The PDK used here is ASAP7 with modified .lib files: the timing, capacitance and power values were changed, while the .lef, .gds and wire RC files are unchanged. All results below are for the modified .lib, and differ from what the original PDK gives.

<file path="config.mk">
export PLATFORM = asap7
export DESIGN_NAME = rgb_led_arbiter
export DESIGN_NICKNAME = d
export VERILOG_FILES = /design/src/rtl/led_ctrl_pkg.sv /design/src/rtl/led_pwm_channel.sv /design/src/rtl/rgb_led_arbiter.sv
export SDC_FILE = /design/constraint.sdc
export NUM_CORES = 1
export LEC_CHECK = 0
export ABC_AREA = 1
export ABC_CLOCK_PERIOD_IN_PS = 510
export BUFFER_PORTS_ARGS = -buffer_cell BUFx3_ASAP7_75t_R
export CORE_AREA = 1 1 15.3 15.5
export CORNER = WC
export CTS_BUF_LIST = BUFx16f_ASAP7_75t_R
export CTS_CLUSTER_SIZE = 8
export DETAILED_ROUTE_END_ITERATION = 8
export DIE_AREA = 0 0 16.3 16.5
export HOLD_SLACK_MARGIN = 12.0
export PLACE_DENSITY = 0.65
export SLEW_MARGIN = 5
export SYNTH_ARGS = -nofsm -noshare
export SYNTH_HDL_FRONTEND = slang
export SYNTH_HIERARCHICAL = 1
export SYNTH_MINIMUM_KEEP_SIZE = 0
export SYNTH_SLANG_ARGS = --single-unit
export WC_NLDM_LIB_FILES = /design/modified/asap7sc7p5t_AO_RVT_SS_nldm_211120.lib /design/modified/asap7sc7p5t_INVBUF_RVT_SS_nldm_220122.lib /design/modified/asap7sc7p5t_OA_RVT_SS_nldm_211120.lib /design/modified/asap7sc7p5t_SIMPLE_RVT_SS_nldm_211120.lib /design/modified/asap7sc7p5t_SEQ_RVT_SS_nldm_220123.lib
</file>
<file path="constraint.sdc">
# times in ps, capacitances in fF
create_clock -name clk -period 510 [get_ports clk]
set_input_delay 76.5 -clock clk [delete_from_list [all_inputs] [get_ports clk]]
set_output_delay 76.5 -clock clk [all_outputs]
set_load 10 [all_outputs]
</file>
<file path="src/rtl/led_ctrl_pkg.sv">
// Shared types and defaults for the RGB LED arbiter: FSM states, default sizing
// and the fixed-priority pick helper.
package led_ctrl_pkg;

    typedef enum logic {
        IDLE  = 1'b0,
        OWNED = 1'b1
    } led_state_e;

    localparam int DEFAULT_PWM_BITS    = 8;
    localparam int DEFAULT_HOLD_CYCLES = 12_000_000;
    localparam int DEFAULT_BLINK_BITS  = 24;
    localparam int MAX_REQ             = 32;

    // Isolates the lowest set bit (highest priority); x & -x in two's complement.
    function automatic logic [MAX_REQ-1:0] prio_pick(input logic [MAX_REQ-1:0] req_vec);
        return req_vec & (~req_vec + MAX_REQ'(1));
    endfunction

endpackage

</file>
<file path="src/rtl/led_pwm_channel.sv">
// One LED colour channel: duty latched at the PWM period boundary, compared
// against the shared counter, and registered onto the active-low pin.
module led_pwm_channel
    import led_ctrl_pkg::*;
#(
    parameter int PWM_BITS = DEFAULT_PWM_BITS
) (
    input  logic                clk,
    input  logic                rst,
    input  logic [PWM_BITS-1:0] pwm_cnt,
    input  logic                wrap,
    input  logic                clear,
    input  logic [PWM_BITS-1:0] duty_in,
    input  logic                force_off,
    output logic                led_n
);

    logic [PWM_BITS-1:0] duty_q, duty_d;
    logic                led_n_q, led_n_d;

    // Duty only moves on the wrap edge so a period is never cut short.
    always_comb begin
        duty_d  = duty_q;
        led_n_d = 1'b1;
        if (clear) begin
            duty_d = '0;
        end else if (wrap) begin
            duty_d = duty_in;
        end
        led_n_d = ~((pwm_cnt < duty_q) & ~force_off);
    end

    always_ff @(posedge clk) begin
        if (rst) begin
            duty_q  <= '0;
            led_n_q <= 1'b1;
        end else begin
            duty_q  <= duty_d;
            led_n_q <= led_n_d;
        end
    end

    assign led_n = led_n_q;

endmodule

</file>
<file path="src/rtl/rgb_led_arbiter.sv">
// Shares one RGB LED between prioritised requesters with a minimum ownership
// time, then dims and optionally blinks the owner's colour.
module rgb_led_arbiter
    import led_ctrl_pkg::*;
#(
    parameter int NUM_REQ     = 3,
    parameter int PWM_BITS    = DEFAULT_PWM_BITS,
    parameter int HOLD_CYCLES = DEFAULT_HOLD_CYCLES,
    parameter int BLINK_BITS  = DEFAULT_BLINK_BITS
) (
    input  logic                          clk,
    input  logic                          rst,
    input  logic [NUM_REQ-1:0]            req,
    input  logic [NUM_REQ*3*PWM_BITS-1:0] rgb_in,
    input  logic [NUM_REQ-1:0]            blink_in,
    output logic [NUM_REQ-1:0]            grant,
    output logic                          busy,
    output logic                          led_r_n,
    output logic                          led_g_n,
    output logic                          led_b_n
);

    localparam int HOLD_W  = (HOLD_CYCLES > 1) ? $clog2(HOLD_CYCLES) : 1;
    localparam int SLICE_W = 3 * PWM_BITS;
    localparam logic [HOLD_W-1:0] HOLD_RELOAD = HOLD_W'(HOLD_CYCLES - 1);

    led_state_e            state_q, state_d;
    logic [NUM_REQ-1:0]    grant_q, grant_d;
    logic                  busy_q;
    logic [HOLD_W-1:0]     hold_cnt_q, hold_cnt_d;
    logic [PWM_BITS-1:0]   pwm_cnt_q, pwm_cnt_d;
    logic [BLINK_BITS-1:0] blink_cnt_q, blink_cnt_d;

    logic [NUM_REQ-1:0]    higher_req;
    logic                  owner_req;
    logic [SLICE_W-1:0]    owner_rgb;
    logic                  owner_blink;
    logic                  blink_off;
    logic                  pwm_wrap;

    // grant - 1 on a one-hot vector masks every index above the owner's priority.
    assign owner_req  = |(req & grant_q);
    assign higher_req = req & (grant_q - NUM_REQ'(1));

    always_comb begin
        state_d    = state_q;
        grant_d    = grant_q;
        hold_cnt_d = hold_cnt_q;
        case (state_q)
            IDLE: begin
                if (|req) begin
                    grant_d    = NUM_REQ'(prio_pick(MAX_REQ'(req)));
                    hold_cnt_d = HOLD_RELOAD;
                    state_d    = OWNED;
                end
            end
            OWNED: begin
                if (!owner_req) begin
                    grant_d    = '0;
                    hold_cnt_d = '0;
                    state_d    = IDLE;
                end else if ((hold_cnt_q == '0) && (|higher_req)) begin
                    grant_d    = NUM_REQ'(prio_pick(MAX_REQ'(higher_req)));
                    hold_cnt_d = HOLD_RELOAD;
                end else if (hold_cnt_q != '0) begin
                    hold_cnt_d = hold_cnt_q - HOLD_W'(1);
                end
            end
        endcase
    end

    always_comb begin
        pwm_cnt_d   = pwm_cnt_q + PWM_BITS'(1);
        blink_cnt_d = blink_cnt_q + BLINK_BITS'(1);
        pwm_wrap    = &pwm_cnt_q;
    end

    always_comb begin
        owner_rgb   = '0;
        owner_blink = 1'b0;
        for (int i = 0; i < NUM_REQ; i++) begin
            if (grant_q[i]) begin
                owner_rgb   = rgb_in[i*SLICE_W +: SLICE_W];
                owner_blink = blink_in[i];
            end
        end
    end

    assign blink_off = owner_blink & blink_cnt_q[BLINK_BITS-1];

    always_ff @(posedge clk) begin
        if (rst) begin
            state_q     <= IDLE;
            grant_q     <= '0;
            busy_q      <= 1'b0;
            hold_cnt_q  <= '0;
            pwm_cnt_q   <= '0;
            blink_cnt_q <= '0;
        end else begin
            state_q     <= state_d;
            grant_q     <= grant_d;
            busy_q      <= |grant_d;
            hold_cnt_q  <= hold_cnt_d;
            pwm_cnt_q   <= pwm_cnt_d;
            blink_cnt_q <= blink_cnt_d;
        end
    end

    assign grant = grant_q;
    assign busy  = busy_q;

    led_pwm_channel #(.PWM_BITS(PWM_BITS)) u_red (
        .clk       (clk),
        .rst       (rst),
        .pwm_cnt   (pwm_cnt_q),
        .wrap      (pwm_wrap),
        .clear     (~busy_q),
        .duty_in   (owner_rgb[2*PWM_BITS +: PWM_BITS]),
        .force_off (blink_off),
        .led_n     (led_r_n)
    );

    led_pwm_channel #(.PWM_BITS(PWM_BITS)) u_green (
        .clk       (clk),
        .rst       (rst),
        .pwm_cnt   (pwm_cnt_q),
        .wrap      (pwm_wrap),
        .clear     (~busy_q),
        .duty_in   (owner_rgb[PWM_BITS +: PWM_BITS]),
        .force_off (blink_off),
        .led_n     (led_g_n)
    );

    led_pwm_channel #(.PWM_BITS(PWM_BITS)) u_blue (
        .clk       (clk),
        .rst       (rst),
        .pwm_cnt   (pwm_cnt_q),
        .wrap      (pwm_wrap),
        .clear     (~busy_q),
        .duty_in   (owner_rgb[0 +: PWM_BITS]),
        .force_off (blink_off),
        .led_n     (led_b_n)
    );

endmodule
</file>
<file path="asap7_excerpts/config.mk">
# Some lines of asap7/config.mk
# The design's config.mk overrides what is set with ?=.
export DONT_USE_CELLS          = *x1p*_ASAP7* *xp*_ASAP7*
export DONT_USE_CELLS          += SDF* ICG*
export PLACE_DENSITY ?= 0.60
export MIN_ROUTING_LAYER       ?= M2
export MIN_CLK_ROUTING_LAYER   ?= M4
export MAX_ROUTING_LAYER       ?= M7
</file>
<file path="asap7_excerpts/tech.lef">
# Some lines of asap7/lef/asap7_tech_1x_201209.lef
LAYER M1
  TYPE ROUTING ;
  DIRECTION VERTICAL ;
  PITCH 0.036 ;
  WIDTH 0.018 ;
END M1
LAYER M2
  TYPE ROUTING ;
  DIRECTION HORIZONTAL ;
  WIDTH 0.018 ;
  PITCH 0.045 0.036 ;
END M2
LAYER M3
  TYPE ROUTING ;
  DIRECTION VERTICAL ;
  PITCH 0.036 ;
  WIDTH 0.018 ;
END M3
LAYER M4
  TYPE ROUTING ;
  DIRECTION HORIZONTAL ;
  PITCH 0.048 ;
  WIDTH 0.024 ;
END M4
LAYER M5
  TYPE ROUTING ;
  DIRECTION VERTICAL ;
  PITCH 0.048 ;
  WIDTH 0.024 ;
END M5
LAYER M6
  TYPE ROUTING ;
  DIRECTION HORIZONTAL ;
  PITCH 0.064 ;
  WIDTH 0.032 ;
END M6
LAYER M7
  TYPE ROUTING ;
  DIRECTION VERTICAL ;
  PITCH 0.064 ;
  WIDTH 0.032 ;
  TYPE ROUTING ;
  DIRECTION VERTICAL ;
END M7
# Some lines of asap7/lef/asap7sc7p5t_28_R_1x_220121a.lef
SITE asap7sc7p5t
  CLASS CORE ;
  SIZE 0.054 BY 0.270 ;
END asap7sc7p5t
</file>
<file path="asap7_excerpts/setRC.tcl">
# Some lines of asap7/setRC.tcl
# Resistance in kohm and capacitance in fF, per um of wire. Final timing uses extracted values instead.
set_layer_rc -layer M2 -resistance 4.62311E-02 -capacitance 1.84542E-01
set_layer_rc -layer M3 -resistance 3.63251E-02 -capacitance 1.53955E-01
set_layer_rc -layer M4 -resistance 2.03083E-02 -capacitance 1.89434E-01
set_layer_rc -layer M5 -resistance 1.93005E-02 -capacitance 1.71593E-01
set_layer_rc -layer M6 -resistance 1.18619E-02 -capacitance 1.76146E-01
set_layer_rc -layer M7 -resistance 1.25311E-02 -capacitance 1.47030E-01
set_wire_rc -signal -resistance 3.23151E-02 -capacitance 1.73323E-01
set_wire_rc -clock -resistance 5.13971E-02 -capacitance 1.44549E-01
</file>
<file path="asap7_excerpts/modified/cells.lib">
/* Modified .lib (not the original ASAP7 values) */
/* Excerpt of the modified library that the flow read. It holds, for a selection of cell families,
   the type with the most total area after synthesis (run 1). It also covers part of the worst setup
   path after layout (run 1). Delay tables are given for some arcs of that path, cut to the rows and
   columns near its slews and loads. Where several tables fit an arc's edges, the slowest sets its
   delay; tables that set no delay on this path are left out. Further tables are examples, with
   their first few index points only. Units and nominal conditions, the same in each file, are given
   once. Everything else is left out. */
/* /design/modified/asap7sc7p5t_AO_RVT_SS_nldm_211120.lib (modified) */
library (asap7sc7p5t_AO_RVT_SS_nldm_211120) {
  delay_model : table_lookup;
  capacitive_load_unit (1,ff);
  leakage_power_unit : "1pW";
  time_unit : "1ps";
  voltage_unit : "1V";
  input_threshold_pct_fall : 50;
  input_threshold_pct_rise : 50;
  nom_voltage : 0.63;
  output_threshold_pct_fall : 50;
  output_threshold_pct_rise : 50;
  slew_lower_threshold_pct_fall : 10;
  slew_lower_threshold_pct_rise : 10;
  slew_upper_threshold_pct_fall : 90;
  slew_upper_threshold_pct_rise : 90;
  lu_table_template (delay_template_7x7_x1) {
    variable_1 : input_net_transition;
    variable_2 : total_output_net_capacitance;
  }
  cell (AO21x1_ASAP7_75t_R) {
    area : 0.08748;
    leakage_power () {
      value : 1547.7;
    }
    pin (Y) {
      direction : output;
      function : "(A1 * A2) + (B)";
      max_capacitance : 46.08;
      timing () {
        related_pin : "A1";
        timing_sense : positive_unate;
        timing_type : combinational;
        cell_fall (delay_template_7x7_x1) {
          index_1 ("20, 40");
          index_2 ("0.72, 1.44");
          values ( \
            "33.6116, 38.1803", \
            "39.5395, 44.1369" \
          );
        }
      }
    }
    pin (A1) {
      direction : input;
      capacitance : 0.540231;
      rise_capacitance : 0.540231;
      fall_capacitance : 0.532413;
    }
    pin (A2) {
      direction : input;
      capacitance : 0.554665;
      rise_capacitance : 0.554415;
      fall_capacitance : 0.554665;
    }
    pin (B) {
      direction : input;
      capacitance : 0.555598;
      rise_capacitance : 0.551608;
      fall_capacitance : 0.555598;
    }
  }
}
/* /design/modified/asap7sc7p5t_INVBUF_RVT_SS_nldm_220122.lib (modified) */
library (asap7sc7p5t_INVBUF_RVT_SS_nldm_211120) {
  lu_table_template (delay_template_7x7_x1) {
    variable_1 : input_net_transition;
    variable_2 : total_output_net_capacitance;
  }
  cell (BUFx2_ASAP7_75t_R) {
    area : 0.0729;
    leakage_power () {
      value : 2263.08;
    }
    pin (Y) {
      direction : output;
      function : "A";
      max_capacitance : 92.16;
    }
    pin (A) {
      direction : input;
      capacitance : 0.43559;
      rise_capacitance : 0.43559;
      fall_capacitance : 0.435482;
    }
  }
  cell (BUFx6f_ASAP7_75t_R) {
    area : 0.1458;
    pin (Y) {
      direction : output;
      function : "A";
      max_capacitance : 184.32;
      timing () {
        related_pin : "A";
        timing_sense : positive_unate;
        timing_type : combinational;
        cell_rise (delay_template_7x7_x1) {
          index_1 ("80, 160");
          index_2 ("11.52, 23.04, 46.08");
          values ( \
            "51.6907, 64.1796, 88.6976", \
            "65.0346, 77.5631, 102.031" \
          );
        }
      }
    }
    pin (A) {
      direction : input;
      capacitance : 0.962546;
      rise_capacitance : 0.962546;
      fall_capacitance : 0.961497;
    }
  }
  cell (INVx1_ASAP7_75t_R) {
    area : 0.04374;
    leakage_power () {
      value : 770.802;
    }
    pin (Y) {
      direction : output;
      function : "!A";
      max_capacitance : 46.08;
      timing () {
        related_pin : "A";
        timing_sense : negative_unate;
        timing_type : combinational;
        cell_rise (delay_template_7x7_x1) {
          index_1 ("10, 20");
          index_2 ("0.72, 1.44");
          values ( \
            "9.83262, 13.7971", \
            "12.7764, 16.8242" \
          );
        }
      }
    }
    pin (A) {
      direction : input;
      capacitance : 0.590341;
      rise_capacitance : 0.590341;
      fall_capacitance : 0.589674;
    }
  }
}
/* /design/modified/asap7sc7p5t_OA_RVT_SS_nldm_211120.lib (modified) */
library (asap7sc7p5t_OA_RVT_SS_nldm_211120) {
  lu_table_template (delay_template_7x7_x1) {
    variable_1 : input_net_transition;
    variable_2 : total_output_net_capacitance;
  }
  power_lut_template (power_template_7x7_x1) {
    variable_1 : input_transition_time;
    variable_2 : total_output_net_capacitance;
  }
  cell (OAI21x1_ASAP7_75t_R) {
    area : 0.11664;
    leakage_power () {
      value : 2634.71;
    }
    pin (Y) {
      direction : output;
      function : "(!A1 * !A2) + (!B)";
      max_capacitance : 46.08;
      timing () {
        related_pin : "B";
        timing_sense : negative_unate;
        timing_type : combinational;
        when : "(!A1 * A2)";
        cell_fall (delay_template_7x7_x1) {
          index_1 ("10, 20, 40");
          index_2 ("0.72, 1.44");
          values ( \
            "7.7736, 9.75858", \
            "9.76986, 11.773", \
            "12.7442, 15.3581" \
          );
        }
      }
      internal_power () {
        related_pin : "B";
        when : "(!A1 * A2)";
        rise_power (power_template_7x7_x1) {
          index_1 ("5, 10");
          index_2 ("0.72, 1.44");
          values ( \
            "0.377454, 0.382177", \
            "0.370745, 0.375457" \
          );
        }
      }
    }
    pin (A1) {
      direction : input;
      capacitance : 0.81231;
      rise_capacitance : 0.81231;
      fall_capacitance : 0.804599;
    }
    pin (A2) {
      direction : input;
      capacitance : 0.69075;
      rise_capacitance : 0.69075;
      fall_capacitance : 0.689274;
    }
    pin (B) {
      direction : input;
      capacitance : 0.922372;
      rise_capacitance : 0.921646;
      fall_capacitance : 0.922372;
    }
  }
}
/* /design/modified/asap7sc7p5t_SIMPLE_RVT_SS_nldm_211120.lib (modified) */
library (asap7sc7p5t_SIMPLE_RVT_SS_nldm_211120) {
  lu_table_template (delay_template_7x7_x1) {
    variable_1 : input_net_transition;
    variable_2 : total_output_net_capacitance;
  }
  power_lut_template (power_template_7x7_x1) {
    variable_1 : input_transition_time;
    variable_2 : total_output_net_capacitance;
  }
  cell (AND3x1_ASAP7_75t_R) {
    area : 0.08748;
    leakage_power () {
      value : 1462.57;
    }
    pin (Y) {
      direction : output;
      function : "(A * B * C)";
      max_capacitance : 46.08;
      timing () {
        related_pin : "A";
        timing_sense : positive_unate;
        timing_type : combinational;
        cell_rise (delay_template_7x7_x1) {
          index_1 ("5, 10, 20");
          index_2 ("0.72, 1.44, 2.88");
          values ( \
            "29.774, 35.1903, 44.5868", \
            "30.8978, 36.2822, 45.7056", \
            "33.474, 38.8742, 48.291" \
          );
        }
      }
    }
    pin (A) {
      direction : input;
      capacitance : 0.521235;
      rise_capacitance : 0.519694;
      fall_capacitance : 0.521235;
    }
    pin (B) {
      direction : input;
      capacitance : 0.485576;
      rise_capacitance : 0.485576;
      fall_capacitance : 0.476885;
    }
    pin (C) {
      direction : input;
      capacitance : 0.484826;
      rise_capacitance : 0.484826;
      fall_capacitance : 0.474455;
    }
  }
  cell (MAJx2_ASAP7_75t_R) {
    area : 0.13122;
    leakage_power () {
      value : 3686.19;
    }
    pin (Y) {
      direction : output;
      function : "(A * B) + (A * C) + (B * C)";
      max_capacitance : 92.16;
      timing () {
        related_pin : "A";
        timing_sense : positive_unate;
        timing_type : combinational;
        cell_rise (delay_template_7x7_x1) {
          index_1 ("5, 10, 20");
          index_2 ("1.44, 2.88");
          values ( \
            "20.6115, 24.4397", \
            "21.603, 25.4205", \
            "23.6811, 27.4903" \
          );
        }
      }
    }
    pin (A) {
      direction : input;
      capacitance : 0.46138;
      rise_capacitance : 0.461143;
      fall_capacitance : 0.46138;
    }
    pin (B) {
      direction : input;
      capacitance : 0.868371;
      rise_capacitance : 0.861399;
      fall_capacitance : 0.868371;
    }
    pin (C) {
      direction : input;
      capacitance : 0.732575;
      rise_capacitance : 0.732575;
      fall_capacitance : 0.731159;
    }
  }
  cell (NAND2x1_ASAP7_75t_R) {
    area : 0.08748;
    leakage_power () {
      value : 1713.43;
    }
    pin (Y) {
      direction : output;
      function : "(!A) + (!B)";
      max_capacitance : 46.08;
      timing () {
        related_pin : "A";
        timing_sense : negative_unate;
        timing_type : combinational;
        cell_rise (delay_template_7x7_x1) {
          index_1 ("5, 10, 20");
          index_2 ("0.72, 1.44, 2.88");
          values ( \
            "13.5866, 17.8947, 26.3294", \
            "15.079, 19.4241, 27.8938", \
            "18.29, 22.6087, 31.0787" \
          );
        }
      }
    }
    pin (A) {
      direction : input;
      capacitance : 1.02664;
      rise_capacitance : 1.02664;
      fall_capacitance : 0.990586;
    }
    pin (B) {
      direction : input;
      capacitance : 1.02613;
      rise_capacitance : 1.02603;
      fall_capacitance : 1.02613;
    }
  }
  cell (NOR2x1_ASAP7_75t_R) {
    area : 0.08748;
    leakage_power () {
      value : 1961.17;
    }
    pin (Y) {
      direction : output;
      function : "(!A * !B)";
      max_capacitance : 46.08;
      timing () {
        related_pin : "B";
        timing_sense : negative_unate;
        timing_type : combinational;
        cell_rise (delay_template_7x7_x1) {
          index_1 ("10, 20, 40");
          index_2 ("5.76, 11.52, 23.04");
          values ( \
            "39.5065, 71.1291, 133.881", \
            "42.1342, 73.521, 136.412", \
            "47.5718, 79.0573, 141.839" \
          );
        }
      }
      internal_power () {
        related_pin : "B";
        rise_power (power_template_7x7_x1) {
          index_1 ("5, 10, 20");
          index_2 ("0.72, 1.44");
          values ( \
            "0.279338, 0.283404", \
            "0.271849, 0.276725", \
            "0.265807, 0.269774" \
          );
        }
      }
    }
    pin (A) {
      direction : input;
      capacitance : 0.82738;
      rise_capacitance : 0.803521;
      fall_capacitance : 0.82738;
    }
    pin (B) {
      direction : input;
      capacitance : 0.840976;
      rise_capacitance : 0.840976;
      fall_capacitance : 0.839459;
    }
  }
  cell (OR3x1_ASAP7_75t_R) {
    area : 0.08748;
    leakage_power () {
      value : 1982.87;
    }
    pin (Y) {
      direction : output;
      function : "(A) + (B) + (C)";
      max_capacitance : 46.08;
      timing () {
        related_pin : "A";
        timing_sense : positive_unate;
        timing_type : combinational;
        cell_fall (delay_template_7x7_x1) {
          index_1 ("20, 40");
          index_2 ("0.72, 1.44, 2.88");
          values ( \
            "28.0974, 31.6886, 37.5518", \
            "31.7008, 35.2697, 41.1364" \
          );
        }
      }
    }
    pin (A) {
      direction : input;
      capacitance : 0.532704;
      rise_capacitance : 0.532704;
      fall_capacitance : 0.531986;
    }
    pin (B) {
      direction : input;
      capacitance : 0.495576;
      rise_capacitance : 0.48918;
      fall_capacitance : 0.495576;
    }
    pin (C) {
      direction : input;
      capacitance : 0.496081;
      rise_capacitance : 0.487415;
      fall_capacitance : 0.496081;
    }
  }
  cell (XOR2x2_ASAP7_75t_R) {
    area : 0.16038;
    leakage_power () {
      value : 3521.94;
    }
    pin (Y) {
      direction : output;
      function : "(A * !B) + (!A * B)";
      max_capacitance : 92.16;
      timing () {
        related_pin : "A";
        timing_sense : positive_unate;
        timing_type : combinational;
        when : "!B";
        cell_rise (delay_template_7x7_x1) {
          index_1 ("5, 10, 20");
          index_2 ("1.44, 2.88");
          values ( \
            "23.3256, 27.6369", \
            "24.3541, 28.6562", \
            "26.1258, 30.4278" \
          );
        }
      }
    }
    pin (A) {
      direction : input;
      capacitance : 0.79642;
      rise_capacitance : 0.736497;
      fall_capacitance : 0.79642;
    }
    pin (B) {
      direction : input;
      capacitance : 0.847087;
      rise_capacitance : 0.847087;
      fall_capacitance : 0.839563;
    }
  }
}
/* /design/modified/asap7sc7p5t_SEQ_RVT_SS_nldm_220123.lib (modified) */
library (asap7sc7p5t_SEQ_RVT_SS_nldm_220123) {
  lu_table_template (delay_template_7x7) {
    variable_1 : input_net_transition;
    variable_2 : total_output_net_capacitance;
  }
  power_lut_template (passive_power_template_7x1) {
    variable_1 : input_transition_time;
  }
  cell (DFFHQNx1_ASAP7_75t_R) {
    area : 0.2916;
    leakage_power () {
      value : 3526.03;
    }
    pin (QN) {
      direction : output;
      function : "IQN";
      max_capacitance : 46.08;
      timing () {
        related_pin : "CLK";
        timing_sense : non_unate;
        timing_type : rising_edge;
        cell_fall (delay_template_7x7) {
          index_1 ("5, 10, 20");
          index_2 ("1.44, 2.88");
          values ( \
            "53.3035, 62.3273", \
            "54.5515, 63.5843", \
            "57.0484, 66.0747" \
          );
        }
      }
    }
    pin (CLK) {
      direction : input;
      capacitance : 0.428772;
      rise_capacitance : 0.428704;
      fall_capacitance : 0.428772;
      internal_power () {
        when : "(!D * !QN)";
        fall_power (passive_power_template_7x1) {
          index_1 ("5, 10");
          values ( \
            "0.482893, 0.480643" \
          );
        }
      }
    }
    pin (D) {
      direction : input;
      capacitance : 0.503737;
      rise_capacitance : 0.503737;
      fall_capacitance : 0.497911;
    }
    ff (IQN,IQNN) {
      clocked_on : "CLK";
      next_state : "!D";
    }
  }
}
</file>
(results with the modified .lib)
# Yosys cells after proc, flatten, opt, wreduce, memory -nomap -nowiden

Cells that the tools add are included.

Bits in registers: 88
Bits of input ports: 80
Output and inout port bits: 7
Word-level logic and storage cells: 67

Add/sub/neg operators: 6
Magnitude comparators: 3
Eq/ne operators: 2
Muxes and demuxes: 18
Bitwise logic cells: 16
Reductions and logical operators: 10

Operators by type and width:

| operator              | count |
|---|---|
| $mux 24               | 7 |
| $pmux 24 s2           | 1 |
| $add 24x1->24 const B | 1 |
| $logic_not 24->1      | 1 |
| $lt 8x8->1            | 3 |
| $reduce_bool 24->1    | 1 |
| $sub 24x1->24 const B | 1 |
| $and 3x3->3           | 4 |
| $reduce_or 3->1       | 4 |
| $mux 3                | 3 |
| $add 8x1->8 const B   | 1 |
| $reduce_and 8->1      | 1 |
| $add 3x1->3 const B   | 2 |
| $not 1->1             | 6 |
| $not 3->3             | 2 |
| $pmux 3 s2            | 1 |
| $mux 1                | 5 |
| $and 1x1->1           | 4 |
| $ne 4x2->1 const B    | 1 |
| $sub 3x1->3 const B   | 1 |
| $ne 2x2->1 const B    | 1 |
| $pmux 1 s2            | 1 |
| $reduce_and 2->1      | 1 |
| $reduce_or 2->1       | 1 |
| $logic_and 1x1->1     | 1 |

# Longest topological paths before layout

Gate-level depths: netlist (run 1).

Depth after elaboration: 9
Depth in mapped cells: 15
Depth with buffers taken out: 13

# Modules after synthesis

Netlist (run 1), hierarchy kept.

Modules (own cells, without submodules):

| module          | instances | cells an instance | area an instance (µm²) | sequential area each (µm²) |
|---|---|---|---|---|
| rgb_led_arbiter | 1         | 545               | 60.449                 | 17.788 |
| led_pwm_channel | 3         | 89                | 9.696                  | 2.624 |

# Least setup slack after synthesis (run 1)

No wires, ideal clock.

Path type: register to register
Start point: reg grant_q[2], in the netlist grant[2]
End point: reg u_blue.led_n_q, in the netlist u_blue/led_n
Library setup time: 5.4 ps
Arrival: 378.7 ps
Data required time: 504.6 ps
Slack: 125.9 ps
Cell stages (with the launch flop): 13
Buffers on the path: 3
Clock period less this slack: 384.1 ps
Cell sequence: DFFHQNx1 -> BUFx3 -> INVx1 -> BUFx2 -> BUFx2 -> AO221x1 -> INVx1 -> NOR2x1 -> OAI21x1 -> NOR2x1 -> OAI21x1 -> INVx1 -> OAI21x1

Longest elaborated chain between the ends: 5

Ends and longest elaborated chain:

| element                | RTL line               | text |
|---|---|---|
| from (decl)            | rgb_led_arbiter.sv:28  | `logic [NUM_REQ-1:0] grant_q, grant_d;` |
| from (signal assigned) | rgb_led_arbiter.sv:101 | `grant_q <= grant_d;` |
| $mux 1                 | rgb_led_arbiter.sv:82  | `if (grant_q[i]) begin` |
| $and 1x1->1            | rgb_led_arbiter.sv:89  | `assign blink_off = owner_blink & blink_cnt_q[BLINK_BITS-1];` |
| via blink_off          | rgb_led_arbiter.sv:38  | `logic blink_off;` |
| $not 1->1              | led_pwm_channel.sv:30  | `led_n_d = ~((pwm_cnt < duty_q) & ~force_off);` |
| $and 1x1->1            | led_pwm_channel.sv:30  |  |
| $not 1->1              | led_pwm_channel.sv:30  |  |
| to (signal assigned)   | led_pwm_channel.sv:39  | `led_n_q <= led_n_d;` |
| to (decl)              | led_pwm_channel.sv:19  | `logic led_n_q, led_n_d;` |

The timed path passes the listed nets, and every way through them passes these cells.
A chain may end at the register's enable or synchronous reset.

# Final worst setup path (run 1)

Start point: reg pwm_cnt_q[2]
End point: reg u_blue.duty_q[0]

Longest elaborated chain between the ends: 1

Ends and longest elaborated chain:

| element                | RTL line               | text |
|---|---|---|
| from (decl)            | rgb_led_arbiter.sv:31  | `logic [PWM_BITS-1:0] pwm_cnt_q, pwm_cnt_d;` |
| from (signal assigned) | rgb_led_arbiter.sv:104 | `pwm_cnt_q <= pwm_cnt_d;` |
| $reduce_and 8->1       | rgb_led_arbiter.sv:75  | `pwm_wrap = &pwm_cnt_q;` |
| via pwm_wrap           | rgb_led_arbiter.sv:39  | `logic pwm_wrap;` |
| to (signal assigned)   | led_pwm_channel.sv:38  | `duty_q <= duty_d;` |
| to (decl)              | led_pwm_channel.sv:18  | `logic [PWM_BITS-1:0] duty_q, duty_d;` |

The timed path passes the listed nets, and every way through them passes these cells.

# Cells and area after synthesis (run 1), for the excerpt's cell types

Instances and area:

| cell type                     | count | area of all instances (µm²) |
|---|---|---|
| DFFHQNx1                      | 88    | 25.661 |
| OAI21x1                       | 105   | 12.247 |
| NOR2x1                        | 82    | 7.173 |
| INVx1                         | 160   | 6.998 |
| AO21x1                        | 79    | 6.911 |
| NAND2x1                       | 61    | 5.336 |
| OR3x1                         | 50    | 4.374 |
| XOR2x2                        | 18    | 2.887 |
| BUFx2                         | 30    | 2.187 |
| AND3x1                        | 23    | 2.012 |
| BUFx6f                        | 6     | 0.875 |
| MAJx2                         | 3     | 0.394 |
| types not in the excerpt (20) | 107   | 12.480 |
| total                         | 812   | 89.536 |

# Worst setup path after layout (run 1), arc by arc

Extracted parasitics: loads include the wires, and delays are computed at the effective capacitance, not at the whole load.

Path type: register to register
Launch clock arrival: 62.0 ps

Arcs:

| cell type | arc     | transitions | input wire delay (ps) | input slew (ps) | load (fF) | arc delay (ps) |
|---|---|---|---|---|---|---|
| DFFHQNx1  | CLK->QN | rise->fall  | 0.0                   | 15.9            | 2.86      | 64.8 |
| OR3x1     | C->Y    | fall->fall  | 0.1                   | 38.0            | 2.26      | 39.1 |
| OR3x1     | A->Y    | fall->fall  | 0.2                   | 22.8            | 2.20      | 35.2 |
| OR3x1     | A->Y    | fall->fall  | 0.1                   | 22.3            | 2.52      | 36.4 |
| NOR2x1    | B->Y    | fall->rise  | 0.1                   | 24.4            | 6.14      | 45.1 |
| BUFx6f    | A->Y    | rise->rise  | 0.4                   | 83.3            | 18.69     | 58.2 |
| INVx5     | A->Y    | rise->fall  | 4.2                   | 55.4            | 9.38      | 24.3 |
| AO21x1    | A1->Y   | fall->fall  | 0.8                   | 28.9            | 0.65      | 35.8 |
| INVx1     | A->Y    | fall->rise  | 0.1                   | 14.4            | 0.99      | 12.6 |
| OAI21x1   | B->Y    | rise->fall  | 0.1                   | 16.0            | 1.18      | 10.2 |
| INVx2     | A->Y    | fall->rise  | 0.1                   | 12.2            | 0.65      | 7.6 |

Arrival: 437.6 ps
Data required time: 558.8 ps
Slack: 121.2 ps

(results with the modified .lib)
==> results.yml, run 1 <==
clock_tree:
  htree_levels: 3
  cts_root_buffer: "BUFx16f"
  cts_tree: "built"
  path_clk_slew_ps: 16
  insertion_delay_ps: 64
  numCtsBuffers: 9
  postCtsHoldBufs: 0
  post-cts-setup-buffers: 0
  clk_path_buf_depth: 2
  cts.sinks: 88
  postCtsResizedCells: 0
worst_setup_path:
  cp_max_fo: 15
  worstSetupStartpointType: "register"
  cp_slowest_stage_delay_ps: 65
  worstSetupEndpointType: "register"
  crit_path_top_delay_cell: "DFFHQNx1"
  critPathBufInv: 4
  critPathRequiredTime_ps: 559
  crit_family: "simple AND/OR/NAND/NOR gates"
  cp_cell_sequence: "OR3x1, OR3x1, OR3x1, NOR2x1, BUFx6f, INVx5, AO21x1, INVx1, OAI21x1, INVx2"
  cp.arrival_ps: 438
  crit_top_cell: "OR3x1"
  criticalPathCategory: "register to register"
synthesis:
  ys_warn_count: 35
  syn-cell-area_sq_um: 89.5
  synthesis.nets: 892
  synth_area_per_cell_sq_um: 0.110
  synthAdderAreaFrac: 0.00440
  ys_ff_latch: 88
  synthesis.instances: 812
  synth_xor_area_frac: 0.0360
  synth_comb_area_leader: "simple AND/OR/NAND/NOR gates"
  yosysTopAreaCell: "DFFHQNx1"
  synth_top_cell_area_share: 0.287
  synth_compound_area_frac: 0.247
  synth-seq-area-share: 0.287
  synth_area_leaders: "DFFHQNx1 (29%), OAI21x1 (14%), NOR2x1 (8.0%)"
  yosys.area_share.simple: 0.281
  yosysUniqueCellTypes: 32
power:
  cellPowerDensity_mw_per_mm2: 4630
  peakVddDrop_uv: 2370
  p_leak_nw: 1620
final_layout:
  antenna_cells: 0
  final_cell_count_no_fill: 985
  area_growth_pct: 11.6
  drive_gt1_frac: 0.248
  final_area_sq_um: 99.9
  nFillCells: 1166
  final_nets: 954
sta:
  maxSlewHeadroom: 0.341
  rsz0062_at_grt: "no"
  min_period_ps: 389
  slew_violations: 0
  skew_ps: 5.26
  hold_viol: 0
  tns_ps: 0
  period_share: 0.762
  max_freq_mhz: 2570
  setup_viol: 0
  worstMarginPinSlew_ps: 211
die:
  num_rows: 53
  dieArea_sq_um: 269
  dieHeight_microns: 16.5
  placeableCoreArea_sq_um: 204
  die_x_microns: 16.3
  initial_core_util: 0.439
  ios: 87
min_path:
  hold_class: "input pin to register"
grt:
  grt_remaining_overflow: 0
  grt_pass1_vias: 5879
  track_usage: 0.0760
  grt_max_degree: 49
  grt_pass1_wl_microns: 2630
drt:
  via_per_inst: 6.12
  wl_per_cell_microns: 1.62
  ant_nets: 0
  drt_pass1_iterations: 4
  via_count: 6029
  drcViolationCount: 0
  drt_iter0_drc: 98
  postRouteWirelength_microns: 1600
place:
  dp_hpwl_microns: 1230
  placed_area_sq_um: 96.3
  placed_cells: 969
  io_buffers: 86
  routabilityCongestion: 0.541
status:
  status: "complete, no violations"
flow_run:
  maxCapViolCount: 0
-- cells in the mapped netlist --
cell type	count
OA31x2	2
AO21x1	79
XOR2x2	18
OA211x2	13
AND2x4	3
BUFx3	4
INVx2	9
OAI21x1	105
DFFHQNx1	88
OR2x2	16
NOR2x2	9
INVx1	160
XNOR2x2	1
BUFx6f	6
INVx5	4
NAND2x1	61
NAND2x2	3
AND2x2	15
OA21x2	5
AO221x1	1
AO22x2	1
AND3x2	3
AND3x1	23
NOR2x1	82
AOI21x1	2
XOR2x1	1
BUFx12f	6
BUFx2	30
NOR3x1	3
OR4x1	6
OR3x1	50
MAJx2	3
-- per-stage QoR --
stage | power (mW) | setup slack [ps] | utilization | hold WS (ps)
6_report | 0.462 | 121 | 0.490 | 52.4
5_1_grt | 0.475 | 105 | 0.490 | 51.6
4_1_cts | 0.466 | 121 | 0.490 | 50.7
3_5_place_dp | 0.272 | 119 | 0.472 | 63.8
3_3_place_gp | 0.272 | 123 | 0.472 | 63.0
2_1_floorplan | 0.254 | 126 | - | 61.9
-- cell type report --
| type | count | area [sq um] | share of cell area |
|---|---|---|---|
| clock buffers | 9 | 2.89 | 0.0289 |
| clock inverters | 7 | 0.744 | 0.00744 |
| inverters | 173 | 7.95 | 0.0796 |
| multi-input cells | 505 | 51.0 | 0.510 |
| flip-flops and latches | 88 | 25.7 | 0.257 |
| well taps | 106 | 3.09 | 0.0309 |
| repair buffers | 97 | 8.60 | 0.0861 |
-- worst register-to-register path: cells and delay by family (launching register included) --
kind / cells / stage delay (ps)
flops: 1 / 65
compound gates: 2 / 47
buf+inv: 4 / 107
simple gates: 4 / 156
-- path summary, 6_finish.rpt --
check	from	depth (start not counted)	end	slack, ps
hold reg to reg	blink_cnt_q[10]$_SDFF_PP0_	2	blink_cnt_q[10]$_SDFF_PP0_	64
hold / removal	rgb_in[59]	5	u_green/duty_q[3]$_SDFFE_PP0P_	52
setup / recovery	pwm_cnt_q[2]$_SDFF_PP0_	10	u_blue/duty_q[0]$_SDFFE_PP0P_	121
setup reg to reg	pwm_cnt_q[2]$_SDFF_PP0_	10	u_blue/duty_q[0]$_SDFFE_PP0P_	121
-- power by group --
group	switching, mW	internal, mW
clock network	0.0649	0.130
logic	0.0336	0.0464
registers	0.00612	0.180
total	0.105	0.356
-- flip-flops by register name, indices dropped and copies added, names as in the netlist --
register,cells
blink_cnt_q,24
busy,1
grant,3
hold_cnt_q,24
pwm_cnt_q,8
state_q,1
u_blue/duty_q,8
u_blue/led_n,1
u_green/duty_q,8
u_green/led_n,1
u_red/duty_q,8
u_red/led_n,1
-- routing by layer --
metal	global-route usage	vias up	wire, microns
M1	-	2663	-
M2	0.167	3135	657
M3	0.152	165	775
M4	0.0226	66	88
M5	0.0286	0	78
M6	0	0	0
M7	0	-	0
-- kinds of logic (layout without fill, tap and decap cells) --
family / after synthesis / count (layout)
AO/OA/AOI/OAI: 208 / 208
buffers and inverters: 219 / 286
XOR/XNOR: 20 / 20
flip-flops: 88 / 88
AND/OR/NAND/NOR: 274 / 274
adder cells (fa/ha/maj): 3 / 3
-- cells in the final DEF, fill, tap and decap left out, drive strengths merged, types with 6 or more instances in the layout --
cell type,n
BUF,106
OR4,6
OA211,13
OR3,50
NOR2,91
AND2,18
DFFHQN,88
AO21,79
NAND2,64
OR2,16
INV,179
XOR2,19
AND3,26
OAI21,105
No activity file was read; power rests on OpenSTA's default activity.
==> run 2, diff against run 1 <==
- ABC_CLOCK_PERIOD_IN_PS: 510 -> 370
- clock period: 510 -> 370 ps (I/O delays scaled with it)
(results with the modified .lib)
==> run 2 against run 1 <==
Sequential cell count stayed put. Register-to-register slack got worse by 100 ps. Critical endpoint is now u_green/led_n$_SDFF_PP1_. Utilization increased by 0.47 points. Die area unchanged. Routed wire length rose by 2.2%. Sequential power rose by 38%.
==> results.yml, run 2 (same netlist as run 1, synthesis figures left out) <==
status:
  status: "complete, no violations"
drt:
  top_layer: "M5"
  via_per_inst: 6.15
  ant_nets: 0
  wl_m3_microns: 807
  drt_iter0_drc: 92
  via_count: 6134
  drt_pass1_iterations: 4
  wl_per_cell_microns: 1.64
  drcViolationCount: 0
  wl_m4_microns: 107
  postRouteWirelength_microns: 1630
  wl_m2_microns: 635
die:
  dieArea_sq_um: 269
  ios: 87
  dieHeight_microns: 16.5
  num_rows: 53
  placeableCoreArea_sq_um: 204
  die_x_microns: 16.3
  initial_core_util: 0.439
final_layout:
  final_nets: 968
  mostFrequentLayoutCells: "INVx1 (162), BUFx3 (106), OAI21x1 (105)"
  area_growth_pct: 12.6
  layout_commonest_cell: "INVx1"
  antenna_cells: 0
  largest_registers: "blink_cnt_q: 24 flops, hold_cnt_q: 24 flops"
  drive_gt1_frac: 0.258
clock_tree:
  path_clk_slew_ps: 16
  clk_path_buf_depth: 2
  htree_levels: 3
  cts_root_buffer: "BUFx16f"
  postCtsResizedCells: 0
  insertion_delay_ps: 63
  post-cts-setup-buffers: 0
  numCtsBuffers: 9
  cts_tree: "built"
  cts.sinks: 88
  postCtsHoldBufs: 0
power:
  p_seq_frac: 0.406
  cellPowerDensity_mw_per_mm2: 6250
  sw_frac_of_total: 0.220
  p_leak_nw: 1660
  pwr-share-comb: 0.186
  p_switching_uw: 138
  peakVddDrop_uv: 3060
  pwr-share-clk: 0.409
  p_int_uw: 490
place:
  io_buffers: 86
  routabilityCongestion: 0.572
  dp_hpwl_microns: 1280
worst_setup_path:
  crit_path_top_delay_cell: "DFFHQNx2"
  cp_max_fo: 25
  crit_top_cell: "OAI21x1"
  worstSetupStartpointType: "register"
  critPathRequiredTime_ps: 417
  criticalPathCategory: "register to register"
  worstSetupEndpointType: "register"
  cp.arrival_ps: 400
  cp_slowest_stage_delay_ps: 85
  cp_cell_sequence: "NOR2x2, BUFx4, NAND2x1, AO221x1, INVx1, NOR2x1, OAI21x1, NOR2x1, OAI21x1, INVx1, OAI21x1"
grt:
  grt_pass1_wl_microns: 2680
  grt_pass1_vias: 6009
  grt_remaining_overflow: 0
  grt_max_degree: 26
  track_usage: 0.0772
sta:
  setup_viol: 0
  rsz0062_at_grt: "no"
  maxSlewHeadroom: 0.595
  max_freq_mhz: 2840
  holdWs_ps: 32.0
  hold_viol: 0
  period_share: 0.953
  worstMarginPinSlew_ps: 130
  skew_ps: 5.26
  tns_ps: 0
  min_period_ps: 352
  slew_violations: 0
min_path:
  hold_class: "input pin to register"
flow_run:
  maxCapViolCount: 0
-- run 2: cell count changes in the layout (fill, tap and decap cells not counted), sizes merged --
| cell | before | now |
|---|---|---|
| BUF | 106 | 120 |
| CKINVDC | 1 | 0 |
-- run 2: cell type report --
type	instances	area (sq um)
repair buffers	111	9.96
inverters	173	7.95
clock inverters	6	0.335
well taps	106	3.09
flip-flops and latches	88	25.7
multi-input cells	505	51.0
clock buffers	9	2.89
fillers	1131	103
-- run 2: per-layer routing --
layer / vias to the layer above / track usage
M7: - / 0
M6: 0 / 0
M5: 0 / 0.0312
M4: 72 / 0.0220
M3: 197 / 0.157
M2: 3176 / 0.166
M1: 2689 / -
-- run 2: worst paths after layout --
path / start / endpoint / slack [ps] / cells after the start
setup / recovery: grant[0]$_SDFF_PP0_ / u_green/led_n$_SDFF_PP1_ / 18 / 11
hold / removal: rgb_in[51] / u_blue/duty_q[3]$_SDFFE_PP0P_ / 32 / 5
setup reg to reg: grant[0]$_SDFF_PP0_ / u_green/led_n$_SDFF_PP1_ / 18 / 11
hold reg to reg: blink_cnt_q[10]$_SDFF_PP0_ / blink_cnt_q[10]$_SDFF_PP0_ / 64 / 2
-- run 2: worst max-delay path: cells and delay by family (launching register included) --
kind	cells	cell delay (ps)
flops	1	85
simple gates	4	77
buf+inv	3	103
compound gates	4	68
-- run 2: per-stage QoR --
step / total power, mW / setup WS, ps / instance area (sq um) / cells / util
after global placement: 0.378 / 17.1 / 97.6 / 983 / 0.478
final: 0.630 / 17.5 / 101 / 998 / 0.494
after floorplan: 0.350 / 1.72 / 89.6 / 812 / -
after detailed placement: 0.379 / 13.2 / 97.6 / 983 / 0.478
after global routing: 0.646 / 3.70 / 101 / 998 / 0.494
after CTS: 0.634 / 12.5 / 101 / 998 / 0.494
-- run 2: power groups by stage --
stage	logic, mW	clock network (mW)	registers [mW]
finish	0.117	0.258	0.256
global route	0.123	0.267	0.256
CTS	0.118	0.261	0.256
detailed placement	0.117	0	0.261
global placement	0.117	0	0.261
floorplan	0.0893	0	0.261
